File: config.mk
export PLATFORM = ihp-sg13g2
export DESIGN_NAME = comparador_estimulo_verificador
export DESIGN_NICKNAME = d
export VERILOG_FILES = /design/src/rtl/comparador_estimulo_verificador.sv
export SDC_FILE = /design/constraint.sdc
export NUM_CORES = 1
export LEC_CHECK = 0
export BUFFER_PORTS_ARGS = -buffer_cell sg13g2_buf_2
export CAP_MARGIN = 20
export CORE_UTILIZATION = 60
export DETAILED_ROUTE_END_ITERATION = 8
export GPL_ROUTABILITY_DRIVEN = 0
export PLACE_DENSITY = 0.84
export SYNTH_ARGS = -nofsm -noshare
export SYNTH_HDL_FRONTEND = slang
export SYNTH_SLANG_ARGS = --single-unit
File: constraint.sdc
create_clock -name clk -period 3.45 [get_ports clk]
set_input_delay 0.1725 -clock clk [delete_from_list [all_inputs] [get_ports clk]]
set_output_delay 0.1725 -clock clk [all_outputs]
set_load 0.02 [all_outputs]
File: src/rtl/comparador_estimulo_verificador.sv
// Self-checking stimulus driver for a sequential magnitude comparator.
// Issues operand pairs, predicts eq/lt, and counts mismatches after the comparator latency.
`timescale 1ns/1ps
module comparador_estimulo_verificador #(
  parameter int WIDTH     = 8,
  parameter int LATENCY   = 1,
  parameter int N_VECTORS = 256
) (
  input  logic             clk,
  input  logic             rst,
  input  logic             start,
  input  logic             q,
  input  logic             q_lt,
  output logic [WIDTH-1:0] A,
  output logic [WIDTH-1:0] B,
  output logic             busy,
  output logic             done,
  output logic             error,
  output logic [15:0]      err_count,
  output logic [15:0]      vec_count
);

  // One extra stage covers the operand register, so a LATENCY-stage comparator
  // result is sampled in the cycle it becomes valid.
  localparam int          DEPTH      = LATENCY + 1;
  localparam logic [15:0] LAST_IDX   = 16'(N_VECTORS - 1);
  localparam logic [3:0]  DRAIN_LAST = 4'(LATENCY);
  localparam bit          SINGLE_VEC = (N_VECTORS == 1);

  typedef enum logic [1:0] {
    S_IDLE  = 2'd0,
    S_RUN   = 2'd1,
    S_DRAIN = 2'd2,
    S_FIN   = 2'd3
  } state_t;

  function automatic logic [WIDTH-1:0] vec_a(input logic [15:0] c);
    logic [WIDTH-1:0] r;
    r = '0;
    for (int i = 0; i < WIDTH; i++) begin
      r[i] = (i < 16) ? c[i[3:0]] : 1'b0;
    end
    return r;
  endfunction

  function automatic logic [WIDTH-1:0] vec_b(input logic [15:0] c);
    logic [WIDTH-1:0] a;
    logic [WIDTH-1:0] r;
    a = vec_a(c);
    for (int i = 0; i < WIDTH; i++) begin
      r[i] = a[WIDTH-1-i];
    end
    if (c[1:0] == 2'b11) begin
      r = a;
    end else begin
      r = r;
    end
    return r;
  endfunction

  state_t             state_q, state_d;
  logic [15:0]        cnt_q, cnt_d;
  logic [3:0]         drain_q, drain_d;
  logic [WIDTH-1:0]   a_q, a_d;
  logic [WIDTH-1:0]   b_q, b_d;
  logic               busy_q, busy_d;
  logic               done_q, done_d;
  logic               error_q, error_d;
  logic [15:0]        err_q, err_d;
  logic [15:0]        vec_q, vec_d;
  logic [DEPTH-1:0]   pipe_v_q, pipe_v_d;
  logic [DEPTH-1:0]   pipe_eq_q, pipe_eq_d;
  logic [DEPTH-1:0]   pipe_lt_q, pipe_lt_d;

  logic               push_s;
  logic               mismatch_s;
  logic [15:0]        ld_idx_s;
  logic [WIDTH-1:0]   ld_a_s;
  logic [WIDTH-1:0]   ld_b_s;

  always_ff @(posedge clk or posedge rst) begin
    if (rst) begin
      state_q   <= S_IDLE;
      cnt_q     <= 16'd0;
      drain_q   <= 4'd0;
      a_q       <= '0;
      b_q       <= '0;
      busy_q    <= 1'b0;
      done_q    <= 1'b0;
      error_q   <= 1'b0;
      err_q     <= 16'd0;
      vec_q     <= 16'd0;
      pipe_v_q  <= '0;
      pipe_eq_q <= '0;
      pipe_lt_q <= '0;
    end else begin
      state_q   <= state_d;
      cnt_q     <= cnt_d;
      drain_q   <= drain_d;
      a_q       <= a_d;
      b_q       <= b_d;
      busy_q    <= busy_d;
      done_q    <= done_d;
      error_q   <= error_d;
      err_q     <= err_d;
      vec_q     <= vec_d;
      pipe_v_q  <= pipe_v_d;
      pipe_eq_q <= pipe_eq_d;
      pipe_lt_q <= pipe_lt_d;
    end
  end

  always_comb begin
    state_d  = state_q;
    cnt_d    = cnt_q;
    drain_d  = drain_q;
    a_d      = a_q;
    b_d      = b_q;
    busy_d   = busy_q;
    done_d   = 1'b0;
    error_d  = error_q;
    err_d    = err_q;
    vec_d    = vec_q;
    push_s   = 1'b0;

    ld_idx_s = (state_q == S_IDLE) ? 16'd0 : (cnt_q + 16'd1);
    ld_a_s   = vec_a(ld_idx_s);
    ld_b_s   = vec_b(ld_idx_s);

    mismatch_s = pipe_v_q[DEPTH-1] &&
                 ((q != pipe_eq_q[DEPTH-1]) || (q_lt != pipe_lt_q[DEPTH-1]));
    if (mismatch_s) begin
      error_d = 1'b1;
      if (err_q != 16'hFFFF) begin
        err_d = err_q + 16'd1;
      end else begin
        err_d = err_q;
      end
    end else begin
      error_d = error_q;
    end

    case (state_q)
      S_IDLE: begin
        if (start) begin
          cnt_d   = 16'd0;
          drain_d = 4'd0;
          err_d   = 16'd0;
          error_d = 1'b0;
          vec_d   = 16'd0;
          busy_d  = 1'b1;
          a_d     = ld_a_s;
          b_d     = ld_b_s;
          push_s  = 1'b1;
          state_d = SINGLE_VEC ? S_DRAIN : S_RUN;
        end else begin
          state_d = S_IDLE;
        end
      end
      S_RUN: begin
        cnt_d  = ld_idx_s;
        a_d    = ld_a_s;
        b_d    = ld_b_s;
        push_s = 1'b1;
        vec_d  = vec_q + 16'd1;
        if (ld_idx_s == LAST_IDX) begin
          drain_d = 4'd0;
          state_d = S_DRAIN;
        end else begin
          state_d = S_RUN;
        end
      end
      S_DRAIN: begin
        // The last vector is counted once its first presentation cycle ends.
        if (drain_q == 4'd0) begin
          vec_d = vec_q + 16'd1;
        end else begin
          vec_d = vec_q;
        end
        if (drain_q == DRAIN_LAST) begin
          busy_d  = 1'b0;
          done_d  = 1'b1;
          state_d = S_FIN;
        end else begin
          drain_d = drain_q + 4'd1;
        end
      end
      S_FIN: begin
        state_d = S_IDLE;
      end
      default: begin
        state_d = S_IDLE;
      end
    endcase

    pipe_v_d  = {pipe_v_q[DEPTH-2:0], push_s};
    pipe_eq_d = {pipe_eq_q[DEPTH-2:0], push_s && (ld_a_s == ld_b_s)};
    pipe_lt_d = {pipe_lt_q[DEPTH-2:0], push_s && (ld_a_s < ld_b_s)};
  end

  assign A         = a_q;
  assign B         = b_q;
  assign busy      = busy_q;
  assign done      = done_q;
  assign error     = error_q;
  assign err_count = err_q;
  assign vec_count = vec_q;

endmodule

==> flow_summary.ini, run 1 <==
[outcome]
status = finished with violations
violations = fanout limit

[setup_path]
cp-start-kind = register
crit_required_ps = 3640
cp_max_fo = 7
end_kind = register
worstSetupPathType = reg2reg
worstPathArrival_ps = 1780

[clock_tree]
root_buffer = buf_4
cts_sinks = 79
cts_buffers = 17
ctsResizeCount = 0
path_clk_slew_ps = 30
clock_tree.buffer_depth = 2
cts_tree = built
htree_levels = 4
clk_latency_ps = 340

[drt]
routedWlPerCell_um = 24.7
viasPerCell = 6.70
routed-via-count = 3674
first_iter_violations = 286
wl_um = 13600
wl_metal3_um = 5550
ant_nets = 0
drcViolationCount = 0
dr_wl_metal4_um = 637
wl_metal2_um = 7320
dr.pass1.iters = 4

[finish]
layout_commonest_cell = dfrbpq_1
area_growth_pct = 11.2
antenna_cells = 0
final_cells = 548
nNetsFinal = 554
fill_cells = 583
layout_common_cells = 79 x dfrbpq_1, 55 x buf_2, 53 x o21ai_1
utilization_pct = 69.3
drive_gt1_share_pct = 14.2

[die]
start_util_pct = 62.3
row_count = 29
fp.dieW_um = 148
tap_cells = 0
core_um2 = 12400
die_area_um2 = 22000
dieHeight_um = 148
io_pins = 56

[grt]
track_usage_pct = 8.69
busiest_layer = Metal2
grt_pass1_wl_um = 22000
use_metal3_pct = 12.7
use_metal4_pct = 0
grt_pass1_vias = 3499
grt_max_degree = 17
antenna_found_initial = 0
grt_overflow = 0
grt_util_metal2_pct = 23.3

[sta]
hold_viol = 0
skew_ps = 7.47
max_freq_mhz = 629
rsz0062_at_grt = no
tightestPinTransition_ps = 397
finalSetupViolCount = 0
drv_fanout = 1
fin_setup_tns_ps = 0
slew_viol_final = 0
period_share_pct = 46.1
period_minus_slack_ps = 1590
slew_headroom_pct = 84.2

[place]
io_buffers = 55
hpwl_um = 10100
dpl.cell_count = 529

[pwr]
powerDensity_nw_per_um2 = 231
p_leak_nw = 291
vdd_drop_max_v = 0.0238

[job]
max-cap-violations = 0

[synth]
syn_avg_cell_area_um2 = 16.5
syn_inst = 466
syn-num-nets = 471
ys_types = 31
ys_seq_elements = 79
synth.yosys.warnings = 1
ys_seq_area_share_pct = 50.2
syn_area_um2 = 7700

[worst_hold_path]
hold_class = reg2reg
==> critical path, stage by stage (launching register included) <==
cell	delay, ps
dfrbpq_1	230
and4_1	220
nand3_1	260
nor3_1	260
nand3_1	360
o21ai_1	120
==> final timing paths <==
kind,start,to,cells past startpoint,slack (ps)
min in group asynchronous,rst,vec_count[2],3,260
setup / recovery,err_count[3],err_count[10],5,1860
hold / removal,pipe_v_q[0],pipe_v_q[1],0,190
max in group asynchronous,rst,B[1],6,2530
hold reg to reg,pipe_v_q[0],pipe_v_q[1],0,190
setup reg to reg,err_count[3],err_count[10],5,1860
==> layer usage <==
layer   vias up  share of wire (%)
Metal1     1848                  -
Metal2     1692                 54
Metal3      126                 41
Metal4        8                4.7
Metal5        -               0.37
==> cell usage after synthesis <==
cell type,count,share of area [%]
and2_1,9,1.1
and3_1,5,0.82
buf_2,6,0.71
a22oi_1,6,0.84
nand3b_1,5,0.82
mux2_1,8,1.9
buf_4,4,0.75
dfrbpq_1,79,50
nand2_1,38,3.6
nor2_1,36,3.4
buf_8,4,1.2
nor3_1,14,1.6
a21o_1,13,2.1
nor4_1,15,2.1
nor3_2,1,0.21
a21oi_1,27,3.2
inv_1,28,2.0
nand3_1,19,2.2
nand4_1,9,1.3
nor2b_1,8,0.94
nor4_2,4,1.1
a221oi_1,8,1.5
and4_1,5,0.94
nor2_2,1,0.14
xor2_1,7,1.3
buf_1,18,1.7
nand2b_1,7,0.82
o21ai_1,53,6.2
or3_1,2,0.33
or2_1,4,0.47
xnor2_1,23,4.3
==> final cells by class <==
cell class              instances  area [µm²]  share of cell area (%)
clock buffers                  17         392                    4.57
clock inverters                 1        5.44                  0.0635
multi-input cells             327        3340                    39.0
inverters                      28         152                    1.78
repair buffers                 96         806                    9.40
flip-flops and latches         79        3870                    45.2
==> flip-flops by register name, summed over array words and instances (netlist names), 2 cells and up <==
register and count:
cnt_q 16, err_count 16, vec_count 16, A 8, B 8, drain_q 4, pipe_eq_q 2, pipe_lt_q 2
pipe_v_q 2, state_q 2
==> logic make-up after synthesis <==
kind of cell	count (synthesis)	synth area share, %
multiplexers	8	1.88
AO/OA/AOI/OAI	107	13.9
flip-flops	79	50.2
AND/OR/NAND/NOR	182	22.0
buffers and inverters	60	6.36
XOR/XNOR	30	5.65
==> power by group <==
part | switching (W) | total (W) | internal (W)
Sequential | 0.0000324 | 0.00127 | 0.00124
Combinational | 0.0000787 | 0.000132 | 0.0000534
Clock | 0.000230 | 0.000580 | 0.000350
Total | 0.000341 | 0.00198 | 0.00164
==> repair_timing <==
item                      4_1_cts  5_1_grt
setup buffers                   0        0
hold buffers                    0        1
hold endpoints to repair        0        1
==> stage by stage <==
stage	hold slack (ps)	worst slack, ps	power (W)	instance area (µm²)
after floorplan	184	1700	0.00136	7700
after global placement	185	1940	0.00141	8160
after detailed placement	186	1910	0.00141	8160
after CTS	7.29	1880	0.00200	8550
after global routing	195	1720	0.00205	8570
final	193	1860	0.00198	8570
No activity file was read; power rests on OpenSTA's default activity.
==> run 2, diff against run 1 <==
ABC_AREA = 1   (was not set)
CORE_UTILIZATION = 52   (was 60)
PLACE_DENSITY = 0.78   (was 0.84)
clock period = 1.4 ns   (was 3.45 ns; I/O delays follow)
==> run 2 against run 1 <==
Effect of this change: the flow finishes with violations (fanout limit, setup timing); critical path type unchanged; maximum frequency down 16%; synthesized cell count decreased by 4.5%; clock power rose to 2.7 times the previous value; routed wire length increased by 6.8%; die area increased by 2.6%.
==> flow_summary.ini, run 2 <==
[die]
io_pins = 56
row_count = 30
fp.dieW_um = 150
dieHeight_um = 150
tap_cells = 0
die_area_um2 = 22600
start_util_pct = 53.1
core_um2 = 13000

[synth]
ys_seq_area_share_pct = 56.0
synthFlopType = dfrbpq_1
synth.yosys.warnings = 1
synth.area.top_cells = dfrbpq_1 56%, nand2_1 6.7%, nor2_1 6.1%
synth_top_area_share_pct = 56.0
yosysMostFrequentCell = dfrbpq_1
syn_inst = 445
synth.top_cells.by_count = 79 x dfrbpq_1, 73 x inv_1, 64 x nand2_1
syn_area_um2 = 6910
ys_types = 26
syn-num-nets = 450
ys_seq_elements = 79
synth_largest_area_cell = dfrbpq_1
syn_avg_cell_area_um2 = 15.5

[clock_tree]
clk_latency_ps = 330
cts_tree = built
path_clk_slew_ps = 30
cts_sinks = 79
root_buffer = buf_4
htree_levels = 4
cts_buffers = 17
clock_tree.buffer_depth = 2

[sta]
drv_fanout = 1
skew_ps = 6.30
rsz0062_at_grt = yes
hold_viol = 0
fin_setup_tns_ps = -4540
slew_viol_final = 0
period_minus_slack_ps = 1890
period_share_pct = 135
finalSetupViolCount = 22
slew_headroom_pct = 90.2
fin_ws_ps = -494
tightestPinTransition_ps = 246
max_freq_mhz = 528

[place]
dp_slack_ps = -298
dpl.cell_count = 591
hpwl_um = 9810
post_dp_cell_area_um2 = 8170
io_buffers = 55

[drt]
first_iter_violations = 195
wl_metal3_um = 5880
viasPerCell = 5.57
wl_um = 14500
wl_metal2_um = 7880
routedWlPerCell_um = 21.8
dr.pass1.iters = 4
ant_nets = 0
routed-via-count = 3698
maxUsedRoutingLayer = Metal5
dr_wl_metal4_um = 704
drcViolationCount = 0

[worst_hold_path]
hold_class = in2reg

[grt]
track_usage_pct = 8.47
antenna_found_initial = 0
grt_pass1_vias = 3576
grt_pass1_wl_um = 22000
grt_max_degree = 17
grt_overflow = 0

[setup_path]
crit_required_ps = 1610
reg2reg_slack_ps = -490
worstSetupPathType = reg2reg
end_kind = register
crit_buf_inv = 2
worstPathArrival_ps = 2110
crit_path_cell_trace = inv_2 -> nor3_2 -> nand4_1 -> nor3_2 -> nand4_1 -> buf_2 -> nor2_2 -> nand2_2 -> nor2_2 -> xnor2_1 -> nand2_1 -> nand2_2 -> nand2_2 -> nand2_2 -> nand2_2 -> nand2_2 -> nand2_1
cp-start-kind = register
cp_max_fo = 4
critPathTopFamily = simple AND/OR/NAND/NOR gates
crit_path_frequent_cell = nand2_2
cpMaxStageDelayCell = dfrbpq_1
max_stage_delay_ps = 200

[pwr]
p_leak_nw = 308
comb_power_share_pct = 8.6
switching_share_pct = 17.6
power.internal_w = 0.00425
vdd_drop_max_v = 0.0115
clkPwrFrac_pct = 30.6
powerDensity_nw_per_um2 = 559
p_seq_share_pct = 60.8
p_switching_w = 0.000907

[finish]
stdcell_area_um2 = 9220
area_growth_pct = 33.5
layout_commonest_cell = buf_1
final_cells = 664
layout_common_cells = 140 x buf_1, 72 x dfrbpq_1, 65 x buf_2
nNetsFinal = 657
drive_gt1_share_pct = 25.6
antenna_cells = 0

[outcome]
violations = fanout limit, setup timing
status = finished with violations

[job]
max-cap-violations = 0
run 2: final timing paths:
check                                to  depth (start not counted)          from
max                          drain_q[3]                         17      cnt_q[2]
min                           cnt_q[13]                          5         start
min in group asynchronous    drain_q[0]                          3           rst
max reg2reg                  drain_q[3]                         17      cnt_q[2]
min reg2reg                pipe_lt_q[1]                          0  pipe_lt_q[0]
max in group asynchronous      cnt_q[6]                          5           rst
run 2: repair_timing:
item                                   4_1_cts  5_1_grt
endpoints found under the hold margin        4        0
pin swaps                                    7       15
setup buffers                               31       19
setup endpoints to repair                   16       41
resized for setup                           12       51
cloned                                       0        0
hold buffers                                 1        0
run 2: routing by layer:
layer,track usage (%),vias to the layer above
Metal3,12.3,118
Metal4,0.471,3
Metal1,-,1911
Metal2,22.4,1666
Metal5,0,-
run 2: cells by family after synthesis:
logic type      count (synthesis)  share of synthesized area (%)
simple gates                  188                           22.4
buf+inv                        82                           6.70
flops                          79                           56.0
compound gates                 73                           9.98
xor+xnor                       22                           4.62
mux                             1                          0.263
run 2: power by group through the flow:
stage | logic [W] | clock network, W | registers (W)
2_1_floorplan | 0.000151 | 0 | 0.00322
6_report | 0.000445 | 0.00158 | 0.00314
4_1_cts | 0.000390 | 0.00159 | 0.00313
3_5_place_dp | 0.000368 | 0 | 0.00316
5_1_grt | 0.000480 | 0.00171 | 0.00314
3_3_place_gp | 0.000360 | 0 | 0.00316
run 2: through the flow:
| step | hold slack (ps) | util, % | total power (W) |
|---|---|---|---|
| 2_1_floorplan | 184 | - | 0.00337 |
| 3_3_place_gp | 185 | 62.8 | 0.00352 |
| 3_5_place_dp | 184 | 62.8 | 0.00353 |
| 4_1_cts | 96.7 | 68.8 | 0.00512 |
| 5_1_grt | 111 | 70.9 | 0.00533 |
| 6_report | 108 | 70.9 | 0.00516 |
run 2: worst register-to-register path, delay by kind of cell (launching register included):
family	cells	stage delay, ps
DFF	1	200
xor gates and xnor gates	1	110
buffers and inverters	2	180
and+or+nand+nor	14	1280
run 2: cell type report:
cell class                      instances  area, µm²
Multi-Input combinational cell        284       2810
Timing Repair Buffer                  197       1610
Sequential cell                        79       3880
Fill cell                             562       3790
Clock inverter                          1       5.44
Inverter                               73        425
Clock buffer                           30        486
==> run 3, diff against run 2 <==
CORE_UTILIZATION = 37   (was 52)
PLACE_DENSITY = not set   (was 0.78)
clock period = 2.1 ns   (was 1.4 ns; I/O delays follow)
==> run 3 against run 2 <==
Effect of this change: the flow finishes with violations (fanout limit); clock skew about the same; worst hold slack improved by 20 ps; cell count decreased by 19%; sequential power decreased by 33%; register-to-register slack improved by 690 ps; routed wire length decreased by 16%; final area decreased by 14%; die area increased by 30%; flip-flop and latch count unchanged; clock-buffer cell count decreased by 13.
==> flow_summary.ini, run 3 (synthesis results as in run 2) <==
[place]
dp_slack_ps = 150
hpwl_um = 9250
io_buffers = 55
post_dp_cell_area_um2 = 7530
dpl.cell_count = 517

[finish]
antenna_cells = 0
nNetsFinal = 544
layout_common_cells = 77 x dfrbpq_1, 74 x inv_1, 64 x nand2_1
layout_commonest_cell = dfrbpq_1
fill_cells = 1117
final_cells = 538
drive_gt1_share_pct = 16.4
area_growth_pct = 15.3
stdcell_area_um2 = 7960

[sta]
finalSetupViolCount = 0
period_minus_slack_ps = 1900
tightestPinTransition_ps = 309
slew_headroom_pct = 87.7
rsz0062_at_grt = no
fin_ws_ps = 197
hold_viol = 0
holdWs_ps = 129
max_freq_mhz = 526
drv_fanout = 1
slew_viol_final = 0
skew_ps = 6.09
fin_setup_tns_ps = 0
period_share_pct = 90.6

[pwr]
vdd_drop_max_v = 0.00532
p_leak_nw = 666
powerDensity_nw_per_um2 = 411

[clock_tree]
root_buffer = buf_4
cts_sinks = 79
clock_tree.buffer_depth = 2
htree_levels = 4
cts_buffers = 17
clk_latency_ps = 330
path_clk_slew_ps = 30
cts_tree = built

[grt]
grt_max_degree = 17
grt_overflow = 0
grt_pass1_wl_um = 19200
antenna_found_initial = 0
grt_pass1_vias = 3202
track_usage_pct = 5.65

[drt]
wl_metal2_um = 6440
wl_um = 12200
dr.pass1.iters = 4
dr_wl_metal4_um = 238
drcViolationCount = 0
viasPerCell = 5.80
wl_metal3_um = 5490
ant_nets = 0
first_iter_violations = 172
routedWlPerCell_um = 22.6
routed-via-count = 3121

[setup_path]
crit_required_ps = 2310
end_kind = register
worstSetupPathType = reg2reg
worstPathArrival_ps = 2110
cp-start-kind = register
cp_max_fo = 7
rr_startpoint = cnt_q[0]
worstRegToRegCells = 17
regToRegEndpoint = drain_q[2]
reg2reg_slack_ps = 200

[die]
core_um2 = 18000
dieHeight_um = 172
tap_cells = 0
row_count = 35
die_area_um2 = 29500
io_pins = 56
fp.dieW_um = 172
start_util_pct = 38.3

[job]
max-cap-violations = 0

[outcome]
status = finished with violations
violations = fanout limit

[worst_hold_path]
hold_class = in2async
[run 3: worst max-delay path, stage by stage, from the launching register on]
cell	delay, ps
dfrbpq_2	230
nand2_2	80
nor3_2	90
nand4_1	200
nor3_2	210
nand4_1	140
buf_2	120
nor2_2	70
xnor2_1	110
nand2_1	80
nor2_1	60
nand2_1	50
nand2_1	50
nand2_2	60
nand2_2	60
nand2_2	80
nand2_1	50
nand2_1	40
[run 3: layout make-up]
cell class | instances | area, µm² | area share (%)
multi-input combinational | 284 | 2580 | 32.4
inverter | 73 | 397 | 4.99
clock buffer | 17 | 392 | 4.92
clock inverter | 1 | 5.44 | 0.0684
sequential | 79 | 3870 | 48.7
timing repair buffer | 84 | 717 | 9.00
[run 3: through the flow]
stage	total power [W]	util, %
floorplan	0.00224	-
global placement	0.00232	41.8
detailed placement	0.00232	41.8
CTS	0.00330	44.0
global route	0.00338	44.1
finish	0.00327	44.1
[run 3: how the worst max path moves through the flow]
stage / startpoint / end / slack (ps) / cells past startpoint
2_1_floorplan: rst / A[0] / 420 / 1
3_3_place_gp: cnt_q[0] / drain_q[2] / 250 / 16
3_5_place_dp: cnt_q[0] / drain_q[2] / 150 / 16
4_1_cts: cnt_q[0] / drain_q[2] / 140 / 16
5_1_grt: cnt_q[0] / drain_q[0] / 0.5 / 17
6_report: cnt_q[0] / drain_q[2] / 200 / 17
[run 3: power by group]
group / internal [W] / switching [W]
clock: 0.000574 / 0.000387
sequential: 0.00206 / 0.0000442
combinational: 0.0000903 / 0.000117
[run 3: what timing repair did]
item / in CTS / in global routing
hold buffers: 0 / 0
resized for setup: 0 / 3
setup buffers: 0 / 3
setup endpoints to repair: 0 / 5
[run 3: per-layer routing]
layer	vias to the layer above	share of wire (%)	track usage [%]
Metal1	1663	-	-
Metal2	1410	53	13.7
Metal4	0	2.0	0.0923
Metal3	48	45	9.28
Metal5	-	0	0
